$ cat src/rtl/cam_pkg.sv
// Shared constants, FSM state type and lane helper for the camera input front end.
package cam_pkg;

  localparam int unsigned PIXEL_WIDTH_DEF = 8;
  localparam int unsigned NUM_CH_DEF      = 2;
  localparam int unsigned X_WIDTH_DEF     = 11;
  localparam int unsigned Y_WIDTH_DEF     = 10;

  typedef enum logic [1:0] {
    IDLE,
    WAIT_FRAME,
    IN_FRAME
  } cam_state_t;

  // LSB position of lane k in a packed multi-lane pixel bus.
  function automatic int unsigned lane_lsb(input int unsigned k, input int unsigned w);
    return k * w;
  endfunction

endpackage

$ cat src/rtl/cam_edge_det.sv
// Rising/falling edge detector against a registered copy of the input.
module cam_edge_det (
  input  logic CLK,
  input  logic RST,
  input  logic sig,
  output logic rise,
  output logic fall
);

  logic sig_q;

  always_ff @(posedge CLK or posedge RST) begin
    if (RST) begin
      sig_q <= 1'b0;
    end else begin
      sig_q <= sig;
    end
  end

  assign rise = sig & ~sig_q;
  assign fall = ~sig & sig_q;

endmodule

$ cat src/rtl/cam_input_frontend.sv
// Two-stage camera input register with X/Y tracking, boundary strobes and line-length check.
// Optional region-of-interest gating when CAM_ROI_CROP_EN is defined.
module cam_input_frontend
  import cam_pkg::*;
#(
  parameter int unsigned PIXEL_WIDTH = PIXEL_WIDTH_DEF,
  parameter int unsigned NUM_CH      = NUM_CH_DEF,
  parameter int unsigned X_WIDTH     = X_WIDTH_DEF,
  parameter int unsigned Y_WIDTH     = Y_WIDTH_DEF
`ifdef CAM_ROI_CROP_EN
  ,
  parameter int unsigned ROI_X0      = 2,
  parameter int unsigned ROI_Y0      = 1,
  parameter int unsigned ROI_W       = 3,
  parameter int unsigned ROI_H       = 2
`endif
) (
  input  logic                          CLK,
  input  logic                          RST,
  input  logic                          iLVAL,
  input  logic                          iFVAL,
  input  logic                          iDVAL,
  input  logic [NUM_CH*PIXEL_WIDTH-1:0] iDATA,
  output logic                          oLVAL,
  output logic                          oFVAL,
  output logic                          oDVAL,
  output logic [NUM_CH*PIXEL_WIDTH-1:0] oDATA,
  output logic [X_WIDTH-1:0]            oX,
  output logic [Y_WIDTH-1:0]            oY,
  output logic                          oSOF,
  output logic                          oEOL,
  output logic                          oEOF,
  output logic [X_WIDTH-1:0]            oLINE_LEN,
  output logic                          oLINE_ERR
);

  localparam int unsigned DW = NUM_CH * PIXEL_WIDTH;

  logic          s1_lval, s1_fval, s1_dval, s1_primed;
  logic [DW-1:0] s1_data;

  logic lval_rise, lval_fall, fval_rise, fval_fall;

  cam_state_t state;

  logic [X_WIDTH-1:0] x_cnt, cur_x, x_out;
  logic [Y_WIDTH-1:0] y_cnt, cur_y, y_out;
  logic               first_line, sof_pend;
  logic               in_frame, frame_start, active, accept, pix_out;
  logic               eol_ev, eof_ev;

  // Stage 1: plain input register.
  always_ff @(posedge CLK or posedge RST) begin
    if (RST) begin
      s1_lval   <= 1'b0;
      s1_fval   <= 1'b0;
      s1_dval   <= 1'b0;
      s1_data   <= '0;
      s1_primed <= 1'b0;
    end else begin
      s1_lval   <= iLVAL;
      s1_fval   <= iFVAL;
      s1_dval   <= iDVAL;
      s1_data   <= iDATA;
      s1_primed <= 1'b1;
    end
  end

  cam_edge_det u_lval_edge (
    .CLK  (CLK),
    .RST  (RST),
    .sig  (s1_lval),
    .rise (lval_rise),
    .fall (lval_fall)
  );

  cam_edge_det u_fval_edge (
    .CLK  (CLK),
    .RST  (RST),
    .sig  (s1_fval),
    .rise (fval_rise),
    .fall (fval_fall)
  );

`ifdef CAM_ROI_CROP_EN
  localparam logic [X_WIDTH:0] RX0 = (X_WIDTH+1)'(ROI_X0);
  localparam logic [X_WIDTH:0] RX1 = (X_WIDTH+1)'(ROI_X0 + ROI_W);
  localparam logic [Y_WIDTH:0] RY0 = (Y_WIDTH+1)'(ROI_Y0);
  localparam logic [Y_WIDTH:0] RY1 = (Y_WIDTH+1)'(ROI_Y0 + ROI_H);
  logic in_roi;
`endif

  always_comb begin
    in_frame    = (state == IN_FRAME);
    frame_start = (state == WAIT_FRAME) & fval_rise;
    active      = in_frame | frame_start;
    accept      = active & s1_fval & s1_lval & s1_dval;
    eol_ev      = in_frame & lval_fall;
    eof_ev      = in_frame & fval_fall;
    // A pixel landing on the same cycle as a line/frame start must see a cleared counter.
    cur_x       = lval_rise   ? '0 : x_cnt;
    cur_y       = frame_start ? '0 : y_cnt;
`ifdef CAM_ROI_CROP_EN
    in_roi  = ({1'b0, cur_x} >= RX0) && ({1'b0, cur_x} < RX1) &&
              ({1'b0, cur_y} >= RY0) && ({1'b0, cur_y} < RY1);
    pix_out = accept & in_roi;
    x_out   = cur_x - RX0[X_WIDTH-1:0];
    y_out   = cur_y - RY0[Y_WIDTH-1:0];
`else
    pix_out = accept;
    x_out   = cur_x;
    y_out   = cur_y;
`endif
  end

  // Frame FSM, counters, line-length check and stage-2 output register.
  always_ff @(posedge CLK or posedge RST) begin
    if (RST) begin
      state      <= IDLE;
      x_cnt      <= '0;
      y_cnt      <= '0;
      first_line <= 1'b0;
      sof_pend   <= 1'b0;
      oLINE_LEN  <= '0;
      oLINE_ERR  <= 1'b0;
      oLVAL      <= 1'b0;
      oFVAL      <= 1'b0;
      oDVAL      <= 1'b0;
      oDATA      <= '0;
      oX         <= '0;
      oY         <= '0;
      oSOF       <= 1'b0;
      oEOL       <= 1'b0;
      oEOF       <= 1'b0;
    end else begin
      case (state)
        // Only leave IDLE once a real stage-1 sample shows FVAL low.
        IDLE: begin
          if (s1_primed && !s1_fval) state <= WAIT_FRAME;
        end
        WAIT_FRAME: begin
          if (fval_rise) begin
            state      <= IN_FRAME;
            oLINE_ERR  <= 1'b0;
            first_line <= 1'b1;
          end
        end
        IN_FRAME: begin
          if (fval_fall) state <= WAIT_FRAME;
        end
        default: state <= IDLE;
      endcase

      if (!active || lval_fall) begin
        x_cnt <= '0;
      end else if (accept) begin
        x_cnt <= (cur_x == '1) ? cur_x : cur_x + X_WIDTH'(1);
      end else begin
        x_cnt <= cur_x;
      end

      if (frame_start) begin
        y_cnt <= '0;
      end else if (eol_ev) begin
        y_cnt <= (y_cnt == '1) ? y_cnt : y_cnt + Y_WIDTH'(1);
      end

      if (eol_ev) begin
        if (first_line) begin
          oLINE_LEN  <= x_cnt;
          first_line <= 1'b0;
        end else if (x_cnt != oLINE_LEN) begin
          oLINE_ERR <= 1'b1;
        end
      end

      if (frame_start) begin
        sof_pend <= ~pix_out;
      end else if (pix_out) begin
        sof_pend <= 1'b0;
      end

      oLVAL <= s1_lval;
      oFVAL <= s1_fval;
      oDVAL <= pix_out;
      oSOF  <= pix_out & (frame_start | sof_pend);
      oEOL  <= eol_ev;
      oEOF  <= eof_ev;
      if (pix_out) begin
        oX <= x_out;
        oY <= y_out;
      end
      for (int unsigned k = 0; k < NUM_CH; k++) begin
        oDATA[lane_lsb(k, PIXEL_WIDTH) +: PIXEL_WIDTH] <= s1_data[lane_lsb(k, PIXEL_WIDTH) +: PIXEL_WIDTH];
      end
    end
  end

endmodule

$ cat config.mk
export PLATFORM = ihp-sg13g2
export DESIGN_NAME = cam_input_frontend
export DESIGN_NICKNAME = d
export VERILOG_FILES = /design/src/rtl/cam_pkg.sv /design/src/rtl/cam_edge_det.sv /design/src/rtl/cam_input_frontend.sv
export SDC_FILE = /design/constraint.sdc
export NUM_CORES = 1
export LEC_CHECK = 0
export ABC_AREA = 1
export BUFFER_PORTS_ARGS = -buffer_cell sg13g2_buf_2
export CORE_ASPECT_RATIO = 2
export CORE_MARGIN = 20
export CORE_UTILIZATION = 49
export DETAILED_ROUTE_END_ITERATION = 7
export MAX_ROUTING_LAYER = Metal4
export PLACE_DENSITY_LB_ADDON = 0.25
export SLEW_MARGIN = 10
export SYNTH_ARGS = -nofsm -noshare
export SYNTH_HDL_FRONTEND = slang
export SYNTH_SLANG_ARGS = --single-unit
$ cat constraint.sdc
create_clock -name CLK -period 1.9 [get_ports CLK]
set_input_delay 0.095 -clock CLK [delete_from_list [all_inputs] [get_ports CLK]]
set_output_delay 0.095 -clock CLK [all_outputs]
set_load 0.1 [all_outputs]
**Word level (Yosys, flattened, before mapping)**

Cells that the tools add are included.

- Output and inout port bits: 55
- Flip-flop bits (word level): 100
- Input bits: 21
- Logic and storage cells: 83

- Reductions and logical operators: 10
- Bitwise logic cells: 18
- Eq/ne operators: 9
- Multiplexer cells: 23
- $add $sub $neg: 2

Operator list:

| kind | count |
|---|---|
| $mux W11 | 4 |
| $mux W10 | 4 |
| $add A11 B1 Y11 const B | 1 |
| $and A1 B1 Y1 | 11 |
| $eq A11 B11 Y1 const B | 1 |
| $mux W1 | 11 |
| $ne A11 B11 Y1 | 1 |
| $add A10 B1 Y10 const B | 1 |
| $eq A10 B10 Y1 const B | 1 |
| $ne A2 B2 Y1 const B | 4 |
| $mux W2 | 3 |
| $pmux W2 S3 | 1 |
| $not A1 Y1 | 5 |
| $reduce_and A2 Y1 | 2 |
| $reduce_bool A2 Y1 | 2 |
| $reduce_and A3 Y1 | 1 |
| $eq A2 B1 Y1 const B | 1 |
| $eq A2 B2 Y1 const B | 1 |
| $logic_not A1 Y1 | 2 |
| $logic_not A2 Y1 | 1 |
| $or A1 B1 Y1 | 2 |
| $logic_and A1 B1 Y1 | 1 |
| $logic_or A1 B1 Y1 | 1 |

**Logic depth before layout (Yosys ltp)**

Gate-level depths: netlist of the first run.

- Depth after elaboration: 9
- Depth in mapped cells: 13

**Cells and area by module**

A second synthesis of the first run with hierarchy kept.

- Cell total of the unflattened synthesis: 350
- Area total of the unflattened synthesis: 7261.2 um2

Modules (own cells, without submodules):

| module | times used | cells an instance | area each (um2) | sequential area each (um2) |
|---|---|---|---|---|
| cam_input_frontend | 1 | 338 | 7079.8 | 4898.9 |
| cam_edge_det | 2 | 6 | 90.7 | 49.0 |

**Least setup slack after synthesis of the first run**

OpenSTA, ideal clock, no wires.

- Path kind: register to register
- Start point: register u_lval_edge.sig_q
- End point: register x_cnt[5]
- Cell stages (with the launch flop): 11
- Arrival time: 1543 ps
- Setup slack: 230 ps
- Path buffers: 1
- Setup time: 128 ps
- Cell sequence: dfrbpq_1 inv_4 nand2_2 inv_2 nor2_1 nand4_1 nor2_2 nand3_1 nand3b_1 buf_4 a21oi_2

- Longest elaborated chain between the ends: 7

RTL lines:

| element | line | RTL |
|---|---|---|
| from (decl) | cam_edge_det.sv:10 | `logic sig_q;` |
| from (signal assigned) | cam_edge_det.sv:16 | `sig_q <= sig;` |
| $not A1 Y1 | cam_edge_det.sv:20 | `assign rise = sig & ~sig_q;` |
| $and A1 B1 Y1 | cam_edge_det.sv:20 |  |
| $mux W11 | cam_input_frontend.sv:101 | `cur_x = lval_rise ? '0 : x_cnt;` |
| $add A11 B1 Y11 / $eq A11 B11 Y1 (equally long branches) | cam_input_frontend.sv:157 | `x_cnt <= (cur_x == '1) ? cur_x : cur_x + X_WIDTH'(1);` |
| $mux W11 | cam_input_frontend.sv:157 |  |
| $mux W11 | cam_input_frontend.sv:156 | `end else if (accept) begin` |
| $mux W11 * | cam_input_frontend.sv:154 | `if (!active \|\| lval_fall) begin` |
| to (signal assigned) | cam_input_frontend.sv:157 |  |
| to (signal assigned) | cam_input_frontend.sv:159 | `x_cnt <= cur_x;` |
| to (decl) | cam_input_frontend.sv:46 | `logic [X_WIDTH-1:0] x_cnt, cur_x, x_out;` |

Mark *: on every way between the ends. The rest lies on a longest branch, timed or not.
A chain may end at the register's enable or synchronous reset.

**Worst setup path in the final report of the first run**

- Start point: register s1_fval
- End point: register x_cnt[7]

- Longest elaborated chain between the ends: 8

RTL lines:

| element | line | RTL |
|---|---|---|
| from (decl) | cam_input_frontend.sv:39 | `logic s1_lval, s1_fval, s1_dval, s1_primed;` |
| from (signal assigned) | cam_input_frontend.sv:62 | `s1_fval <= iFVAL;` |
| $and A1 B1 Y1 | cam_edge_det.sv:20 |  |
| $and A1 B1 Y1 | cam_input_frontend.sv:95 | `frame_start = (state == WAIT_FRAME) & fval_rise;` |
| $or A1 B1 Y1 | cam_input_frontend.sv:96 | `active = in_frame \| frame_start;` |
| $and A1 B1 Y1 (3 in series) | cam_input_frontend.sv:97 | `accept = active & s1_fval & s1_lval & s1_dval;` |
| $mux W11 | cam_input_frontend.sv:156 |  |
| $mux W11 * | cam_input_frontend.sv:154 |  |

Marks and branches as above.

==> results of run 1 <==
worst paths after layout:
path,end,depth (start not counted)
min in group CLK,oDATA[15],0
max in group asynchronous,s1_primed,5
worst min register to register,oDATA[15],0
worst max register to register,x_cnt[7],10
worst max-delay path,x_cnt[7],10
worst min-delay path,s1_data[0],2
cells in the mapped netlist, drive strengths merged (7+ instances only):
cell type	number	area share, %
xor2	7	1.4
nand2	50	5.6
nor2	25	2.7
nor3	11	1.5
a21o	7	1.3
o21ai	35	4.5
nand3	14	1.8
a21oi	18	3.0
buf	8	0.92
inv	33	2.7
dfrbpq	100	69
report_power, final:
group	internal (mW)	switching, mW
clock network	1.28	0.599
registers	2.95	0.0362
logic	0.104	0.275
per-stage QoR:
| stage | util (%) | hold WS, ns | power, mW | instances |
|---|---|---|---|---|
| 4_1_cts | 64.4 | 0.0609 | 5.28 | 483 |
| 2_1_floorplan | - | 0.127 | 3.27 | 339 |
| 6_report | 64.4 | 0.0807 | 5.24 | 483 |
| 5_1_grt | 64.4 | 0.0658 | 5.39 | 483 |
| 3_3_place_gp | 56.4 | 0.184 | 3.35 | 435 |
| 3_5_place_dp | 56.4 | 0.184 | 3.36 | 435 |
area by class of cell:
type                       count  area [sq um]  area share, %
timing repair buffer         123          1200           13.3
inverter                      33           192           2.13
clock inverter                12          65.3          0.722
tie                            1          7.26         0.0802
sequential                   100          4900           54.2
multi-input combinational    197          1930           21.3
clock buffer                  17           749           8.28
layer usage:
| metal | up-vias | share of wire, % |
|---|---|---|
| Metal1 | 1479 | - |
| Metal2 | 1265 | 65 |
| Metal3 | 56 | 33 |
| Metal4 | 0 | 2.5 |
| Metal5 | - | 0 |
worst max-delay path: cells and delay by family, from the launching register on:
kind                   cells  cell delay, ns
AND/OR/NAND/NOR            7            0.97
buffers and inverters      2            0.29
flip-flops                 1            0.19
AO/OA/AOI/OAI              1            0.10
flip-flops by register name (all words and copies together), names as in the netlist:
name and count:
u_lval_edge.sig_q 1, oDATA 16, s1_primed 1, state 2, x_cnt 11, oX 11, s1_fval 1, s1_lval 1
u_fval_edge.sig_q 1, s1_data 16, oEOF 1, oSOF 1, oY 10, first_line 1, oDVAL 1, oLINE_LEN 11
y_cnt 10, oLINE_ERR 1, oEOL 1, s1_dval 1, sof_pend 1
what timing repair did:
item,in CTS,in global routing
endpoints found under the setup margin,0,0
hold buffers,19,0
hold endpoints to repair,19,0
cell families after synthesis:
group,after synthesis
mux,6
flops,100
simple gates,117
buf+inv,41
xor+xnor,13
other cells,1
compound gates,61
==> results.md, run 1 <==
* Synth Cell Area at 7090 sq um
* Commonest non-fill, non-tap cells in the layout: 100 x dfrbpq_1, 77 x buf_2, 41 x nand2_1
* Via Count at 2800
* Critical path origin: s1_fval
* Most Crowded Layer GR: Metal2
* Iter 0 DRT Violations at 149
* Setup violators final at 0
* Final worst path period share at 88.6%
* Placement-stage cell area at 7920 sq um
* Worst Skew at 0.00697 ns
* Global-route wire length before repair at 20000 um
* P&R area growth vs syn at 27.6%
* RR Startpoint: s1_fval
* Post-Synthesis Cells at 339
* Slew margin rel. at 89.1%
* TNS Setup at 0 ns
* Final HPWL DP at 10000 um
* Metal4 routed WL at 322 um
* Post-synth top flop: dfrbpq_1
* Design Area, Final at 9050 sq um
* R2R Setup Slk at 0.22 ns
* Antenna violations before repair at 0
* Hold Path Class: in -> async
* XOR/XNOR share of the synthesized area at 2.66%
* Register bit total from synthesis at 100
* CP max FO at 8
* Gr ovfl total at 0
* Least-Margin Pin Slew at 0.274 ns
* WL/cell at 27.1 um
* Pleak at 373 nW
* Pre-Repair DR Iteration Count at 4
* Final ANT Viol Nets at 0
* Via density at 5.80
* Crit path largest cell delay at 0.23 ns
* Worst Path Required at 2.06 ns
* GRT Util Overall at 9.84%
* Post-synthesis simple-gate area fraction at 14.1%
* Worst Path Arrival at 1.85 ns
* Complex-gate fraction of the synthesized area at 8.88%
* Max cap viols at 0
* Failing checks: max-fanout violations
* RSZ-0062 raised after global routing: no
* Final wirelength at 13100 um
* Final setup margin at 0.217 ns
* Cells along the critical path: inv_2, nor2_2, nand2_2, nand2_2, nand4_1, nor2_2, nand3_1, nand3b_1, buf_1, a21oi_2
* Number of cell rows at 44
* Well tap count at 0
* Yosys warns at 1
* Chip width at 125 um
* Startpoint types: flip-flop
* Worst-path clk slew at 0.03 ns
* Critical path type: reg -> reg
* Die H at 210 um
* Outcome: finished, violations left
* Placement Setup Slack at 0.270 ns
* Initial Util at 50.5%
* Metal2 wire length at 8450 um
* Port-buffer cells at 75
* CTS HTree Levels at 4
* Metal4 track demand over resource at 0%
* CTS tree: built
* Metal2 capacity usage during global routing at 21.6%
* Max-fanout violation count at 1
* # IOs at 76
* Max Freq at 594 MHz
* DRC violations left at 0
* Register area share after synthesis at 69.1%
* Avg Cell Area, Syn at 20.9 sq um
* Final Hold Viols at 0
* Commonest non-fill, non-tap cell in the layout: dfrbpq_1
* Pwr dens at 580 nW/um^2
* Die area at 26300 sq um
* Largest family of logic cells by synthesized area: simple AND/OR/NAND/NOR gates
* Peak supply drop at 5.13 mV
* Post-layout nets at 494
* Netlist cell types at 29
* Core ar. at 14100 sq um
* Syn Nets at 360
* CP max-delay cell: buf_1
* CTS buffer count at 17
* Worst-case clock buffer depth at 2
* Root buf cell: buf_8
* Fill cells at 689
* Share of cells above drive strength 1 at 25.5%
* Sinks on Clock Net at 100
* N_diodes at 0
* Metal3 wire len at 4330 um
* Final min period at 1.68 ns
* Pin count of the biggest net entering global routing at 17
* GPL Wtd Cong at 0.620
* Post_cts resized at 0
* Metal3 Use GR at 8.33%
* Crit end category: flip-flop
* Worst skew pair latency at 0.30 ns
* Post-CTS setup buffers at 0
* Pins over their slew limit at 0
* Post-synthesis mux area share at 1.54%
* Number of global-route vias before repair at 2876
(Power assumes the default switching activity.)
==> run 2: changes to the inputs <==
==> constraint.sdc (replaced) <==
create_clock -name CLK -period 1.9 [get_ports CLK]
set_input_delay 0.38 -clock CLK [delete_from_list [all_inputs] [get_ports CLK]]
set_output_delay 0.38 -clock CLK [all_outputs]
set_load 0.1 [all_outputs]
==> run 2 against run 1 <==
  * The flow still finishes with violations (max-fanout violations)
  * Via count fell by 5.8%
  * Die area stayed put
  * Cell area is 3.4% lower
  * Largest power group unchanged
  * Wire length fell by 5.2%
  * Sequential cell count unchanged
  * Utilization down 2.2 points
  * First-iteration DRC count rose by 26%
  * Non-clock buffer count is 20 lower
  * Critical path depth grew 1
  * Worst setup slack hardly changed
==> results.md, run 2 (synthesis results as in run 1) <==
* RSZ-0062 raised after global routing: no
* Switching Share at 17.3%
* Pleak at 392 nW
* Post-CTS setup buffers at 0
* Die H at 210 um
* Root buf cell: buf_8
* Share of cells above drive strength 1 at 26.6%
* Sinks on Clock Net at 100
* Pin count of the biggest net entering global routing at 17
* Final ANT Viol Nets at 0
* CTS tree: built
* Commonest non-fill, non-tap cells in the layout: 100 x dfrbpq_1, 76 x buf_2, 41 x nand2_1
* Family with the most delay on the worst path: simple AND/OR/NAND/NOR gates
* Cells along the critical path: inv_4, nand2_2, buf_1, nand2_1, nor2_1, nand4_1, inv_1, nand3_1, nand3b_1, buf_1, a21oi_2
* CTS buffer count at 17
* Setup violators final at 0
* Post_cts resized at 0
* Final min period at 1.68 ns
* Via Count at 2637
* Well tap count at 0
* Gr ovfl total at 0
* Comb pwr share at 6.7%
* Post-layout util at 62.2%
* Core ar. at 14100 sq um
* Metal4 routed WL at 192 um
* N_diodes at 0
* Power share of the clock group at 36.1%
* WL/cell at 26.8 um
* Global-route wire length before repair at 19000 um
* Internal Dissipation at 4.31 mW
* Sw power at 905 uW
* CTS HTree Levels at 4
* Worst path bufs/invs at 4
* Max-fanout violation count at 1
* Critical path type: reg -> reg
* Final Hold Viols at 0
* Most frequent CP cell: buf_1
* Max Freq at 594 MHz
* Slew margin rel. at 82.2%
* Sequential Power Share at 57.2%
* Port-buffer cells at 75
* Worst Path Arrival at 1.85 ns
* R2R Setup Slk at 0.22 ns
* Regs by FF count: oDATA x16, s1_data x16
* Placement-stage cell area at 7920 sq um
* Final wirelength at 12400 um
* Pwr dens at 597 nW/um^2
* Metal3 wire len at 4190 um
* Pins over their slew limit at 0
* Final HPWL DP at 9850 um
* Crit end category: flip-flop
* Startpoint types: flip-flop
* Post-layout nets at 474
* Worst-case clock buffer depth at 2
* Worst Skew at 0.00402 ns
* Initial Util at 50.5%
* Crit path largest cell delay at 0.23 ns
* Number of global-route vias before repair at 2761
* Hold-fix buffers at CTS at 0
* GPL Wtd Cong at 0.637
* Commonest non-fill, non-tap cell in the layout: dfrbpq_1
* Via density at 5.70
* Chip width at 125 um
* DRC violations left at 0
* Antenna violations before repair at 0
* Iter 0 DRT Violations at 188
* Die area at 26300 sq um
* Worst Path Required at 2.06 ns
* # IOs at 76
* Worst-path clk slew at 0.03 ns
* Metal2 wire length at 8040 um
* Design Area, Final at 8730 sq um
* Hold Path Class: in -> reg
* Worst skew pair latency at 0.30 ns
* TNS Setup at 0 ns
* Max cap viols at 0
* Peak supply drop at 6.95 mV
* CP max-delay cell: buf_1
* CP max FO at 8
* Failing checks: max-fanout violations
* Least-Margin Pin Slew at 0.447 ns
* Pre-Repair DR Iteration Count at 4
* Final worst path period share at 88.6%
* Number of cell rows at 44
* GRT Util Overall at 9.48%
* P&R area growth vs syn at 23.2%
* Outcome: finished, violations left
[run 2: changes by cell type in the layout (fill, tap and decap cells not counted), sizes merged]
cell	change
dlygate4sd3	-19
buf	-1
[run 2: worst paths after layout]
path | cells past startpoint | startpoint | endpoint
max reg2reg | 11 | u_lval_edge.sig_q | x_cnt[1]
min | 1 | iDATA[13] | s1_data[13]
max in group asynchronous | 4 | RST | oLINE_LEN[0]
max | 11 | u_lval_edge.sig_q | x_cnt[1]
min reg2reg | 0 | s1_data[10] | oDATA[10]
min in group asynchronous | 2 | RST | oDATA[5]
[run 2: layer usage]
layer	vias up	GRT usage [%]	part of all wire (%)
Metal1	1439	-	-
Metal2	1148	20.6	65
Metal3	50	8.18	34
Metal4	0	0	1.5
Metal5	-	-	0
[run 2: power groups by stage]
stage               Sequential [mW]  Clock, mW  Combinational, mW
floorplan                      3.13          0              0.136
global placement               3.01          0              0.346
detailed placement             3.01          0              0.352
CTS                            2.99       1.92              0.353
global route                   2.99       2.01              0.375
finish                         2.99       1.88              0.350
[run 2: area by class of cell]
cell class	count	area (sq um)
clock inverter	12	65.3
multi-input combinational	197	1930
fill	695	5320
clock buffer	17	749
timing repair buffer	103	893
inverter	33	192
sequential	100	4900
tie	1	7.26
[run 2: worst reg2reg max path, stage by stage (launching register included)]
cell and delay [ns]:
dfrbpq_1 0.21, inv_4 0.04, nand2_2 0.05, buf_1 0.13, nand2_1 0.11, nor2_1 0.15, nand4_1 0.12, inv_1 0.07
nand3_1 0.17, nand3b_1 0.18, buf_1 0.23, a21oi_2 0.10
[run 2: metrics by stage]
| step | hold slack (ns) | power, mW | cells | setup WS, ns |
|---|---|---|---|---|
| after CTS | 0.144 | 5.26 | 463 | 0.245 |
| after detailed placement | 0.184 | 3.36 | 434 | 0.251 |
| after global routing | 0.133 | 5.38 | 463 | 0.0573 |
| after floorplan | 0.184 | 3.27 | 339 | 0.230 |
| final | 0.170 | 5.22 | 463 | 0.217 |
| after global placement | 0.184 | 3.35 | 434 | 0.326 |
==> run 3: changes to the inputs <==
Settings changed: RECOVER_POWER from default to 100.
==> run 3 against run 2 <==
  * The flow still finishes with violations (max-fanout violations)
  * Global-route usage unchanged
  * Power decreased by 0.31%
  * Register-to-register slack improved by 0.04 ns
  * Sequential power about the same
  * Clock power about the same
  * Highest routed layer unchanged
==> results.md, run 3 (synthesis results as in run 1) <==
* Outcome: finished, violations left
* Failing checks: max-fanout violations
* Worst Path Arrival at 1.80 ns
* Pleak at 393 nW
* Final min period at 1.64 ns
* Max Freq at 610 MHz
* Fill cells at 734
* Hold path startpoint: iDATA[12]
* Well tap count at 0
* R2R Setup Slk at 0.26 ns
* Worst skew pair latency at 0.30 ns
* # IOs at 76
* Crit end category: flip-flop
* Hold Path Class: in -> reg
* Pwr dens at 608 nW/um^2
* Number of global-route vias before repair at 2761
* Design Area, Final at 8560 sq um
* Worst Hold Depth at 1
* Pin count of the biggest net entering global routing at 17
* Number of cell rows at 44
* RR Startpoint: y_cnt[0]
* Sinks on Clock Net at 100
* CTS HTree Levels at 4
* Die area at 26300 sq um
* Worst-case clock buffer depth at 2
* Post_cts resized at 0
* Worst Skew at 0.00404 ns
* Critical path type: reg -> reg
* Final Hold Viols at 0
* Least-Margin Pin Slew at 0.550 ns
* Worst path bufs/invs at 0
* CTS tree: built
* Crit Reg-Reg Endpoint: y_cnt[7]
* Global-route wire length before repair at 19000 um
* Port-buffer cells at 75
* Sequential Power Share at 57.4%
* Root buf cell: buf_8
* CTS buffer count at 17
* Via Count at 2663
* Die H at 210 um
* RSZ-0062 raised after global routing: no
* Max cap viols at 0
* Share of cells above drive strength 1 at 11.0%
* Worst r2r path cells at 12
* Switching Share at 17.3%
* WHS Endpoint: s1_data[12]
* Peak supply drop at 7.28 mV
* Slew margin rel. at 78.1%
* Setup violators final at 0
* Hold-fix buffers at CTS at 0
* Comb pwr share at 6.4%
* Final ANT Viol Nets at 0
* Gr ovfl total at 0
* Final wirelength at 12300 um
* Internal Dissipation at 4.30 mW
* Post-CTS setup buffers at 0
* GPL Wtd Cong at 0.637
* TNS Setup at 0 ns
* DRC violations left at 0
* Sw power at 899 uW
* Core ar. at 14100 sq um
* Worst Path Required at 2.06 ns
* Commonest non-fill, non-tap cells in the layout: 100 x dfrbpq_1, 85 x buf_1, 43 x nand2_1
* WL/cell at 26.7 um
* Pre-Repair DR Iteration Count at 4
* Final cell count without fillers at 463
* Startpoint types: flip-flop
* Final worst path period share at 86.3%
* Multi-input logic area at 1870 sq um
* Crit path largest cell delay at 0.22 ns
* Metal2 wire length at 7770 um
* P&R area growth vs syn at 20.7%
* Initial Util at 50.5%
* N_diodes at 0
* CP max FO at 8
* Max layer used: Metal4
* Worst-path clk slew at 0.03 ns
* GRT Util Overall at 9.48%
* CP max-delay cell: dfrbpq_1
* Metal3 wire len at 4220 um
* Chip width at 125 um
* Metal4 routed WL at 355 um
* Post-layout nets at 474
* Max-fanout violation count at 1
* Placed Cells at 434
* Sequential Area at 4900 sq um
* Family with the most delay on the worst path: simple AND/OR/NAND/NOR gates
* Iter 0 DRT Violations at 152
* Regs by FF count: oDATA x16, s1_data x16
* Antenna violations before repair at 0
* Cells along the critical path: nand2_1, nor2_1, nand2_1, nor2_1, nand2_1, nor2b_2, nand2_2, nor2b_2, nand2_2, nand2_2, nand2_2, o21ai_1
* Placement-stage cell area at 7920 sq um
* Most frequent CP cell: nand2_2
* Power share of the clock group at 36.2%
* Commonest non-fill, non-tap cell in the layout: dfrbpq_1
* Via density at 5.75
* Pins over their slew limit at 0
* Final HPWL DP at 9850 um
[run 3: how the worst max path moves through the flow]
stage,startpoint,end,slack [ns],cells past startpoint
after global routing,y_cnt[0],y_cnt[4],0.04,12
after detailed placement,s1_lval,x_cnt[1],0.25,10
final,y_cnt[0],y_cnt[7],0.26,12
after floorplan,u_lval_edge.sig_q,x_cnt[5],0.23,10
after global placement,u_lval_edge.sig_q,x_cnt[5],0.33,11
after CTS,s1_fval,x_cnt[7],0.25,10
[run 3: metrics by stage]
stage	worst slack [ns]	hold slack (ns)	total power, mW	util (%)
after floorplan	0.230	0.184	3.27	-
after global placement	0.326	0.184	3.35	56.4
after detailed placement	0.251	0.184	3.36	56.4
after CTS	0.245	0.144	5.26	62.2
after global routing	0.0417	0.133	5.36	60.9
final	0.260	0.170	5.20	60.9
[run 3: worst register-to-register path: cells and delay by family, from the launching register on]
| family | cells | stage delay [ns] |
|---|---|---|
| simple gates | 11 | 1.19 |
| flops | 1 | 0.22 |
| compound gates | 1 | 0.12 |
[run 3: final cells by class]
type,instances,area share (%)
clock inverter,12,0.763
clock buffer,17,8.76
timing repair buffer,103,9.12
inverter,33,2.23
multi-input combinational,197,21.8
sequential,100,57.3
tie,1,0.0848
[run 3: power by group through the flow]
stage	Sequential, mW	Combinational [mW]	Clock (mW)
4_1_cts	2.99	0.353	1.92
2_1_floorplan	3.13	0.136	0
5_1_grt	2.99	0.360	2.01
6_report	2.98	0.334	1.88
3_5_place_dp	3.01	0.352	0
3_3_place_gp	3.01	0.346	0
[run 3: metal layers]
| metal | global-route usage [%] | vias to the layer above |
|---|---|---|
| Metal1 | - | 1435 |
| Metal4 | 0 | 0 |
| Metal3 | 8.18 | 59 |
| Metal5 | - | - |
| Metal2 | 20.6 | 1169 |
